`src/rtl/demux_pkg.sv`:
```
// Shared types and defaults for the 1:8 demux deserializer.
// Optional feature macro: PARITY_CHECK_EN (adds the PARITY state).
package demux_pkg;

    localparam int DEMUX_WIDTH_DEF = 8;

`ifdef PARITY_CHECK_EN
    typedef enum logic [1:0] {
        IDLE   = 2'd0,
        SHIFT  = 2'd1,
        PARITY = 2'd2
    } state_t;
`else
    typedef enum logic [1:0] {
        IDLE  = 2'd0,
        SHIFT = 2'd1
    } state_t;
`endif

endpackage

```
`src/rtl/demux_sel_counter.sv`:
```
// Demux select counter: position of the next serial bit within the word.
// clr restarts the count at 0; with en also set, the current beat is taken
// as position 0, so sel lands on 1. sel wraps WIDTH-1 -> 0 on an enabled beat.
module demux_sel_counter #(
    parameter int WIDTH = 8,
    parameter int SEL_W = $clog2(WIDTH)
) (
    input  logic             clk,
    input  logic             rst_n,
    input  logic             clr,
    input  logic             en,
    output logic [SEL_W-1:0] sel,
    output logic             term
);

    localparam logic [SEL_W-1:0] LAST = SEL_W'(WIDTH - 1);

    logic [SEL_W-1:0] base;
    logic [SEL_W-1:0] sel_next;

    assign term = (sel == LAST);

    // Next select value from clear/enable.
    // NOTE: every signal assigned in always_comb gets a default first, otherwise a latch is inferred.
    always_comb begin
        base     = clr ? '0 : sel;
        sel_next = base;
        if (en) begin
            sel_next = (base == LAST) ? '0 : base + 1'b1;
        end
    end

    // Select register.
    // NOTE: sequential state uses non-blocking assignments so every flop samples pre-edge values.
    always_ff @(posedge clk or negedge rst_n) begin
        if (!rst_n) begin
            sel <= '0;
        end else begin
            sel <= sel_next;
        end
    end

endmodule

```
`src/rtl/demux1to8_deser.sv`:
```
// 1:8 demux deserializer: routes serial bits (LSB first) into a shadow word
// and presents each completed word on a valid/ready output port.
// Optional feature macro: PARITY_CHECK_EN (even-parity beat after the data
// bits, extra perr output).
module demux1to8_deser
    import demux_pkg::*;
#(
    parameter int WIDTH = DEMUX_WIDTH_DEF,
    parameter int SEL_W = $clog2(WIDTH)
) (
    input  logic             clk,
    input  logic             rst_n,
    input  logic             in_bit,
    input  logic             in_valid,
    input  logic             frame_start,
    output logic [WIDTH-1:0] out_word,
    output logic             out_valid,
    input  logic             out_ready,
    output logic [SEL_W-1:0] sel,
    output logic             busy,
`ifdef PARITY_CHECK_EN
    output logic             perr,
`endif
    output logic             overflow
);

    state_t           state, state_next;
    logic [WIDTH-1:0] shadow, shadow_next;
    logic [WIDTH-1:0] beat_word;
    logic [WIDTH-1:0] restart_word;
    logic [WIDTH-1:0] commit_word;
    logic             commit;
    logic             cnt_clr, cnt_en;
    logic             sel_term;
`ifdef PARITY_CHECK_EN
    logic             commit_perr;
`endif

    demux_sel_counter #(
        .WIDTH (WIDTH),
        .SEL_W (SEL_W)
    ) u_sel_counter (
        .clk   (clk),
        .rst_n (rst_n),
        .clr   (cnt_clr),
        .en    (cnt_en),
        .sel   (sel),
        .term  (sel_term)
    );

    assign busy = (state != IDLE);

    // Frame FSM next state, shadow update and word-commit decision.
    always_comb begin
        state_next   = state;
        shadow_next  = shadow;
        cnt_clr      = 1'b0;
        cnt_en       = 1'b0;
        commit       = 1'b0;
        beat_word    = shadow;
        beat_word[sel] = in_bit;
        restart_word = {{(WIDTH-1){1'b0}}, in_bit};
        commit_word  = beat_word;
`ifdef PARITY_CHECK_EN
        commit_perr  = 1'b0;
`endif
        case (state)
            IDLE: begin
                // Bits outside a frame are ignored until a frame_start beat.
                if (in_valid && frame_start) begin
                    state_next  = SHIFT;
                    shadow_next = restart_word;
                    cnt_clr     = 1'b1;
                    cnt_en      = 1'b1;
                end
            end
            SHIFT: begin
                if (in_valid) begin
                    cnt_en = 1'b1;
                    if (frame_start) begin
                        // Partial word dropped; this beat is the new bit 0.
                        shadow_next = restart_word;
                        cnt_clr     = 1'b1;
                    end else begin
                        shadow_next = beat_word;
                        if (sel_term) begin
`ifdef PARITY_CHECK_EN
                            state_next = PARITY;
`else
                            state_next = IDLE;
                            commit     = 1'b1;
`endif
                        end
                    end
                end
            end
`ifdef PARITY_CHECK_EN
            PARITY: begin
                if (in_valid) begin
                    if (frame_start) begin
                        state_next  = SHIFT;
                        shadow_next = restart_word;
                        cnt_clr     = 1'b1;
                        cnt_en      = 1'b1;
                    end else begin
                        state_next  = IDLE;
                        commit      = 1'b1;
                        commit_word = shadow;
                        commit_perr = ^{shadow, in_bit};
                    end
                end
            end
`endif
            default: begin
                state_next = IDLE;
            end
        endcase
    end

    // State and shadow registers.
    // NOTE: the shadow word is a plain register, not a memory, so it is reset like any other flop.
    always_ff @(posedge clk or negedge rst_n) begin
        if (!rst_n) begin
            state  <= IDLE;
            shadow <= '0;
        end else begin
            state  <= state_next;
            shadow <= shadow_next;
        end
    end

    // Output register with valid/ready handshake and sticky overflow.
    always_ff @(posedge clk or negedge rst_n) begin
        if (!rst_n) begin
            out_word  <= '0;
            out_valid <= 1'b0;
            overflow  <= 1'b0;
`ifdef PARITY_CHECK_EN
            perr      <= 1'b0;
`endif
        end else if (commit) begin
            if (!out_valid || out_ready) begin
                out_word  <= commit_word;
                out_valid <= 1'b1;
`ifdef PARITY_CHECK_EN
                perr      <= commit_perr;
`endif
            end else begin
                overflow <= 1'b1;
            end
        end else if (out_valid && out_ready) begin
            out_valid <= 1'b0;
        end
    end

endmodule

```
`config.mk`:
```
export PLATFORM = asap7
export DESIGN_NAME = demux1to8_deser
export DESIGN_NICKNAME = d
export VERILOG_FILES = /design/src/rtl/demux_pkg.sv /design/src/rtl/demux_sel_counter.sv /design/src/rtl/demux1to8_deser.sv
export SDC_FILE = /design/constraint.sdc
export NUM_CORES = 1
export LEC_CHECK = 0
export BUFFER_PORTS_ARGS = -buffer_cell BUFx2_ASAP7_75t_R
export CAP_MARGIN = 5
export CELL_PAD_IN_SITES_DETAIL_PLACEMENT = 2
export CELL_PAD_IN_SITES_GLOBAL_PLACEMENT = 2
export CORE_UTILIZATION = 37
export CORNER = WC
export CTS_CLUSTER_DIAMETER = 50
export DETAILED_ROUTE_END_ITERATION = 8
export PLACE_DENSITY_LB_ADDON = 0.1
export SETUP_SLACK_MARGIN = 5.0
export SYNTH_ARGS = -nofsm -noshare
export SYNTH_HDL_FRONTEND = slang
export SYNTH_SLANG_ARGS = --single-unit
```
`constraint.sdc`:
```
# times in ps, capacitances in fF
create_clock -name clk -period 464 [get_ports clk]
set_input_delay 46.4 -clock clk [delete_from_list [all_inputs] [get_ports clk]]
set_output_delay 46.4 -clock clk [all_outputs]
set_load 1 [all_outputs]
```
# Word-level counts from Yosys, hierarchy flattened
# Index checks and enable logic that the tools add are counted.
# totals
wordCells	60
ff_bits	23
out_inout_bits	14
# op_classes
mux	28
n_reduce_logical	14
eq_ne	8
n_lt_le_gt_ge	2
bitwise	1
addsub	1
# op_table
op	count
8-bit 2-to-1 mux	3
8-bit case mux with 2 select lines	1
1-bit 2-to-1 mux	12
3-bit 2-to-1 mux	3
8-bit bitwise mux	1
2-bit 2-to-1 mux	4
2-bit != test (second input constant)	4
3-bit == test (second input constant)	2
2-bit AND reduction	3
2-bit nonzero test	3
3-bit by 4-bit < comparator with 1-bit output (second input constant)	1
1-bit case mux with 2 select lines	2
2-bit case mux with 2 select lines	1
4-bit AND reduction	1
3-bit by 1-bit adder with 3-bit output (second input constant)	1
1-bit demux with 3-bit select	1
3-bit by 1-bit greater-or-equal comparator with 1-bit output (second input constant)	1
1-bit logical AND	3
3-bit AND reduction	1
2-bit by 1-bit == test with 1-bit output (second input constant)	1
2-bit logical NOT	1
2-bit by 1-bit != test with 1-bit output (second input constant)	1
1-bit logical NOT	1
1-bit logical OR	1
1-bit inverter	1

# Logic depth before layout (Yosys ltp)
# Gate-level depths: netlist of run 1.
# depth
depth_word	8
depth_mapped	6

# Hierarchy
# A second synthesis of run 1 with hierarchy kept.
# unflattened
hier_cells	126
hier_area_um2	18.108
# by_module_without_submodules
mod	area_each_um2	cells_each	seq_area_each_um2	instances
demux1to8_deser	15.674	108	7.203	1
demux_sel_counter	2.435	18	1.137	1

# Worst setup path after synthesis of run 1
# OpenSTA, ideal clock, no wires.
# synth_timing
path_kind	reg2reg
from	register u_sel_counter.sel[2]
to	register out_word[1]
arrival_ps	319.4
path_stages_with_launch	7
synth_period_minus_slack_ps	355.9
slack_ps	108.1
path_cell_list	DFFASRHQNx1 > BUFx6f > OR2x2 > OR5x1 > BUFx6f > AND2x2 > AOI21x1
# synth_between
elab_chain_cells	6
# synth_lines
item	line_no	text
from (decl)	demux_sel_counter.sv:12	output logic [SEL_W-1:0] sel,
from (signal assigned)	demux_sel_counter.sv:39	sel <= sel_next;
parallel branches: the longest is 6 deep, another holds 3-bit by 4-bit < comparator with 1-bit output	--	
to (signal assigned)	demux1to8_deser.sv:143	out_word <= commit_word;
to (decl)	demux1to8_deser.sv:16	output logic [WIDTH-1:0] out_word,
# Several ways; the timed one is not identified.
# A chain may end at the register's enable or synchronous reset.

# Worst setup path in the final report of run 1
# layout_timing
from	register state[0]
to	register out_word[3]
# layout_between
elab_chain_cells	3
# layout_lines
item	line_no	text
from (decl)	demux1to8_deser.sv:27	state_t state, state_next;
from (signal assigned)	demux1to8_deser.sv:127	state <= state_next;
2-bit by 1-bit == test with 1-bit output	demux1to8_deser.sv:67	case (state)
1-bit 2-to-1 mux	demux1to8_deser.sv:67	
2-bit AND reduction (no line)	--	
# No other way between the ends.

==> results.md, run 1 <==
- Commonest cells after routing, fill and taps aside: 27 x BUFx2, 22 x DFFASRHQNx1, 22 x TIEHIx1
- Busiest grt layer: M2
- Iter 0 DRT Violations: 23
- Final Cycle Share: 84.6%
- Type of the worst min-delay path: input pin to flip-flop
- Clock Skew: 7.08 ps
- Sequential fraction of the synthesis area: 48.1%
- First-pass detailed-route iteration total: 2
- WHS: 8.74 ps
- Buf+Inv Stages, Crit Path: 0
- Worst-path clk slew: 59 ps
- M3 wire length: 184 µm
- Comb power frac: 47.7%
- Yosys warns: 1
- Dpl hpwl: 283 µm
- CP top delay family: simple AND/OR/NAND/NOR gates
- Worst Path Required: 508 ps
- Post-route insts no fill: 217
- First-pass GRT wire length: 617 µm
- Cells along the critical path: OR2x2 -> OR5x1 -> AND2x2 -> AOI21x1
- Die width: 8.85 µm
- M4 routed WL: 17 µm
- Final setup viols: 0
- Most common cell after layout, fill and taps aside: BUFx2
- Unique masters post-synth: 23
- Clock root buffer: BUFx2
- Crit Path Max Fanout: 9
- Slowest CP cell: DFFASRHQNx1
- Final instance area: 21.2 µm²
- Power Dens Cells: 8220 mW/mm²
- Worst skew pair latency: 71 ps
- Core Box Area: 45.9 µm²
- Layout cell share with drive strength beyond 1: 30.5%
- Worst-margin pin slew: 154 ps
- Routed WL: 364 µm
- Per-cell routed wire length: 1.68 µm
- Aggregate global-route resource usage: 6.23%
- CTS tree: done
- #FFs+latches synth: 22
- # clock sinks: 22
- Clock buffer count from CTS: 3
- Vias in the first global route: 1254
- Psw: 64.0 µW
- Avg Cell Area, Syn: 0.139 µm²
- Sequential share of power: 38.3%
- Wire length on M2: 150 µm
- Switching share of power: 36.7%
- Initial Util: 37.8%
- GRT overflow: 0
- M2 Resource Use GR: 14.4%
- Total number of vias: 1259
- Rel. slew slack: 51.8%
- Routing usage on M4: 1.49%
- Synth-to-layout area growth: 22.2%
- Worst Setup SP: state[0]$_DFFE_PN0P_
- Clock Power Share: 13.9%
- Clock buffer depth: 2
- Status: finished clean
- Vias per Instance: 5.80
- Peak VDD IR: 1.45 mV
- Leak: 191 nW
- M3 Use GR: 12.5%
- Crit-path max cell delay: 132 ps
- Synthesized area: 17.4 µm²
- Area after DPL: 20.7 µm²
- Final Net Count: 174
- ANT cells: 0
- Largest net degree at the start of global routing: 23
- Setup CP Type: flip-flop to flip-flop
- Setup TNS Final: 0 ps
- I/O Buffers: 19
- FF-to-FF Start: state[0]$_DFFE_PN0P_
- Final Max Slew Viols: 0
- Rows: 25
- Max-cap viol count: 0
- H-tree depth: 1
- Startpoint of the worst hold path: out_ready
- Top Ports: 20
- RSZ-0062 raised after global routing: no
- Die Y: 8.85 µm
- Post-CTS setup repair buffer count: 0
- Die area: 78.3 µm²
- CP Data Arrival Time: 437 ps
- Cells after DPL: 212
- CP Capture Type: flip-flop
- Antenna-violating nets left: 0
- Internal power: 110 µW
- Final routed DRC violation total: 0
- Synthesized instance count: 125
- Final min period: 392 ps
- Worst setup SP type: flip-flop
- Endpoints failing hold: 0
- Fmax achieved: 2.55 GHz
- GPL Wtd Cong: 0.489
-- cell families after synthesis --
family / after synthesis / share of synthesized area (%)
other: 1 / 0.252
DFF: 22 / 48.1
and+or+nand+nor: 42 / 21.8
AOI/OAI and AO/OA: 33 / 20.8
buffers and inverters: 27 / 8.99
-- sequential cells by signal, summed over array words and instances, names as in the netlist --
register / flops
out_word: 8
shadow: 8
u_sel_counter.sel: 3
out_valid: 1
overflow: 1
state: 1
-- metal layers --
layer | vias to the layer above | share of wire, %
M3 | 42 | 51
M7 | - | 0
M6 | 0 | 0
M4 | 15 | 4.7
M1 | 478 | -
M5 | 0 | 3.0
M2 | 724 | 41
-- layout make-up --
type | count | area [µm²]
inverter | 20 | 0.889
tie | 22 | 0.962
sequential | 22 | 8.34
tap | 50 | 1.46
fill | 324 | 24.7
clock buffer | 4 | 0.394
timing repair buffer | 24 | 1.75
multi-input combinational | 75 | 7.41
-- through the flow --
step | util [%] | setup WS, ps | power, mW
floorplan | - | 108 | 0.132
global placement | 45.1 | 85.7 | 0.150
detailed placement | 45.1 | 76.5 | 0.152
CTS | 46.2 | 69.0 | 0.176
global route | 46.2 | 64.0 | 0.182
finish | 46.2 | 71.5 | 0.174
-- synthesized netlist by cell type --
cell type | n | area share, %
NOR2x1 | 3 | 1.5
AO22x1 | 1 | 0.76
AND2x2 | 8 | 4.0
BUFx3 | 1 | 0.50
AO21x2 | 1 | 0.59
OA222x2 | 1 | 1.0
INVx1 | 19 | 4.8
OAI22x1 | 5 | 4.2
OR3x1 | 9 | 4.5
NAND2x1 | 7 | 3.5
AO21x1 | 11 | 5.5
AND3x1 | 4 | 2.0
AND4x1 | 6 | 3.5
AOI21x1 | 5 | 3.4
INVx2 | 1 | 0.34
OR5x1 | 1 | 0.67
TIEHIx1 | 1 | 0.25
BUFx6f | 2 | 1.7
OR2x2 | 4 | 2.0
OA21x2 | 8 | 4.7
BUFx2 | 4 | 1.7
OAI21x1 | 1 | 0.67
DFFASRHQNx1 | 22 | 48
-- path summary, 6_finish.rpt --
| kind | end | slack, ps | cells after the start |
|---|---|---|---|
| max in group asynchronous | u_sel_counter.sel[1]$_DFF_PN0_ | 412 | 2 |
| hold reg to reg | overflow$_DFFE_PN0P_ | 79 | 1 |
| setup reg to reg | out_word[3]$_DFFE_PN0P_ | 72 | 4 |
| hold / removal | out_valid$_DFFE_PN0P_ | 9 | 3 |
| min in group asynchronous | out_word[1]$_DFFE_PN0P_ | 13 | 2 |
| setup / recovery | out_word[3]$_DFFE_PN0P_ | 72 | 4 |
-- timing repair --
item / in CTS / in global routing
endpoints found under the hold margin: 22 / 0
resized for setup: 0 / 0
hold buffers: 1 / 0
-- power groups by stage --
stage | Clock, mW | Combinational (mW) | Sequential (mW)
final | 0.0243 | 0.0832 | 0.0668
after global routing | 0.0255 | 0.0887 | 0.0679
after detailed placement | 0 | 0.0838 | 0.0683
after CTS | 0.0249 | 0.0842 | 0.0670
after floorplan | 0 | 0.0649 | 0.0673
after global placement | 0 | 0.0826 | 0.0679
-- tightest hold or removal path, stage by stage --
cell and delay, ps:
BUFx2 21, OR2x2 32, NAND2x1 14
Note: power is estimated with default switching activity, not from simulation.
==> inputs of run 2 (changes only) <==
- CORE_UTILIZATION: 37 -> 34
- clock period: 464 -> 330 ps (I/O delays scaled with it)
==> run 2 against run 1 <==
The flow now finishes with violations (negative setup slack). Setup slack lost 79 ps. Die area grew 6.8%. Count of clock-buffer cells in the layout is the same. Non-clock buffer count grew 20. Clock power grew 41%. Combinational power grew 73%. Via count grew 10%. Critical endpoint unchanged.
==> results.md, run 2 (same netlist as run 1, synthesis figures left out) <==
- CTS tree: done
- Crit-path max cell delay: 108 ps
- Startpoint of the worst hold path: out_ready
- Power Dens Cells: 11500 mW/mm²
- Final setup viols: 5
- Setup TNS Final: -25.6 ps
- First-pass GRT wire length: 713 µm
- Peak VDD IR: 1.79 mV
- Core Box Area: 49.7 µm²
- Leak: 243 nW
- Vias per Instance: 5.78
- Die width: 9.14 µm
- Endpoints failing hold: 0
- Rel. slew slack: 51.8%
- Routed WL: 437 µm
- Initial Util: 34.9%
- Worst skew pair latency: 72 ps
- Synth-to-layout area growth: 36.1%
- Setup CP Type: flip-flop to flip-flop
- Buf+Inv Stages, Crit Path: 0
- RSZ-0062 raised after global routing: yes
- CP Capture Type: flip-flop
- # clock sinks: 22
- Fillers: 348
- Final Cycle Share: 102%
- Top Ports: 20
- GRT overflow: 0
- M3 wire length: 227 µm
- Final Net Count: 195
- Per-cell routed wire length: 1.82 µm
- Cells along the critical path: OR2x2 -> OR5x2 -> AND2x2 -> AOI21x1
- Fmax achieved: 2.96 GHz
- Setup ws final: -7.50 ps
- Commonest cells after routing, fill and taps aside: 35 x BUFx2, 22 x DFFASRHQNx1, 22 x TIEHIx1
- Type of the worst min-delay path: input pin to flip-flop
- FF-to-FF Start: state[0]$_DFFE_PN0P_
- Vias in the first global route: 1376
- Post-route insts no fill: 240
- Final routed DRC violation total: 0
- Worst Path Required: 375 ps
- Cells after DPL: 226
- Most common cell after layout, fill and taps aside: BUFx2
- First-pass detailed-route iteration total: 2
- Seq. cell area: 8.34 µm²
- Largest net degree at the start of global routing: 23
- Rows: 26
- Crit Path Max Fanout: 5
- Final Max Slew Viols: 0
- Clock Skew: 6.45 ps
- Aggregate global-route resource usage: 6.73%
- Failing checks: negative setup slack
- Worst-path clk slew: 59 ps
- Multi-input gate area: 7.70 µm²
- Worst Setup SP: state[0]$_DFFE_PN0P_
- Antenna-violating nets left: 0
- CP top delay family: simple AND/OR/NAND/NOR gates
- Final min period: 338 ps
- Slowest CP cell: DFFASRHQNx1
- Die area: 83.6 µm²
- Dpl hpwl: 319 µm
- Die Y: 9.14 µm
- I/O Buffers: 19
- Worst-margin pin slew: 154 ps
- Wire length on M2: 171 µm
- Post-placement worst setup slack: -20.0 ps
- Worst setup SP type: flip-flop
- Clock buffer depth: 2
- Total number of vias: 1387
- ANT cells: 0
- GPL Wtd Cong: 0.515
- M4 routed WL: 25 µm
- Clock buffer count from CTS: 3
- Iter 0 DRT Violations: 11
- CP Data Arrival Time: 382 ps
- Clock root buffer: BUFx2
- Max-cap viol count: 0
- Biggest regs: out_word x8, shadow x8, u_sel_counter.sel x3
- Status: finished, violations left
- H-tree depth: 1
- Layout cell share with drive strength beyond 1: 42.0%
-- run 2: what timing repair did --
action                                 CTS  global route
endpoints found under the hold margin   25             0
resized for setup                       16             7
setup buffers                            4             1
hold buffers                             4             0
pin swaps                                9             1
cloned                                   1             0
setup endpoints to repair               23            25
-- run 2: path summary, 6_finish.rpt --
| check | slack, ps | to | cells after the start |
|---|---|---|---|
| setup / recovery | -8 | out_word[3]$_DFFE_PN0P_ | 4 |
| hold / removal | 18 | out_valid$_DFFE_PN0P_ | 4 |
| setup reg to reg | -8 | out_word[3]$_DFFE_PN0P_ | 4 |
| hold reg to reg | 80 | overflow$_DFFE_PN0P_ | 1 |
| max in group asynchronous | 267 | u_sel_counter.sel[2]$_DFF_PN0_ | 3 |
| min in group asynchronous | 21 | out_word[0]$_DFFE_PN0P_ | 3 |
-- run 2: area by class of cell --
type	count	share of cell area [%]
inverter	20	4.08
clock buffer	4	1.67
multi-input combinational	76	32.6
tap	52	6.42
sequential	22	35.3
tie	22	4.08
timing repair buffer	44	15.8
-- run 2: worst reg2reg max path, stage delays in order, from the launching register on --
cell	delay, ps
DFFASRHQNx1	108
OR2x2	49
OR5x2	91
AND2x2	44
AOI21x1	19
-- run 2: where the power goes --
| part | leakage, nW | switching [mW] | internal, mW | total [mW] |
|---|---|---|---|---|
| Sequential | 52.2 | 0.0105 | 0.0826 | 0.0932 |
| Combinational | 185 | 0.0689 | 0.0745 | 0.144 |
| Clock | 6.13 | 0.0189 | 0.0153 | 0.0342 |
| Total | 243 | 0.0983 | 0.172 | 0.271 |
-- run 2: routing by layer --
layer | vias to the layer above | GRT usage (%) | share of wire, %
M1 | 524 | - | -
M2 | 786 | 14.5 | 39
M3 | 62 | 14.3 | 52
M4 | 15 | 1.48 | 5.7
M5 | 0 | 2.10 | 3.0
M6 | 0 | 0 | 0
M7 | - | 0 | 0
-- run 2: through the flow --
stage	hold WS, ps	instance area [µm²]	util (%)	power, mW
after detailed placement	67.9	21.8	43.9	0.224
after global placement	66.3	21.8	43.9	0.221
final	17.8	23.6	47.5	0.271
after floorplan	4.75	18.3	-	0.187
after global routing	13.8	23.6	47.5	0.283
after CTS	15.2	23.3	46.9	0.270
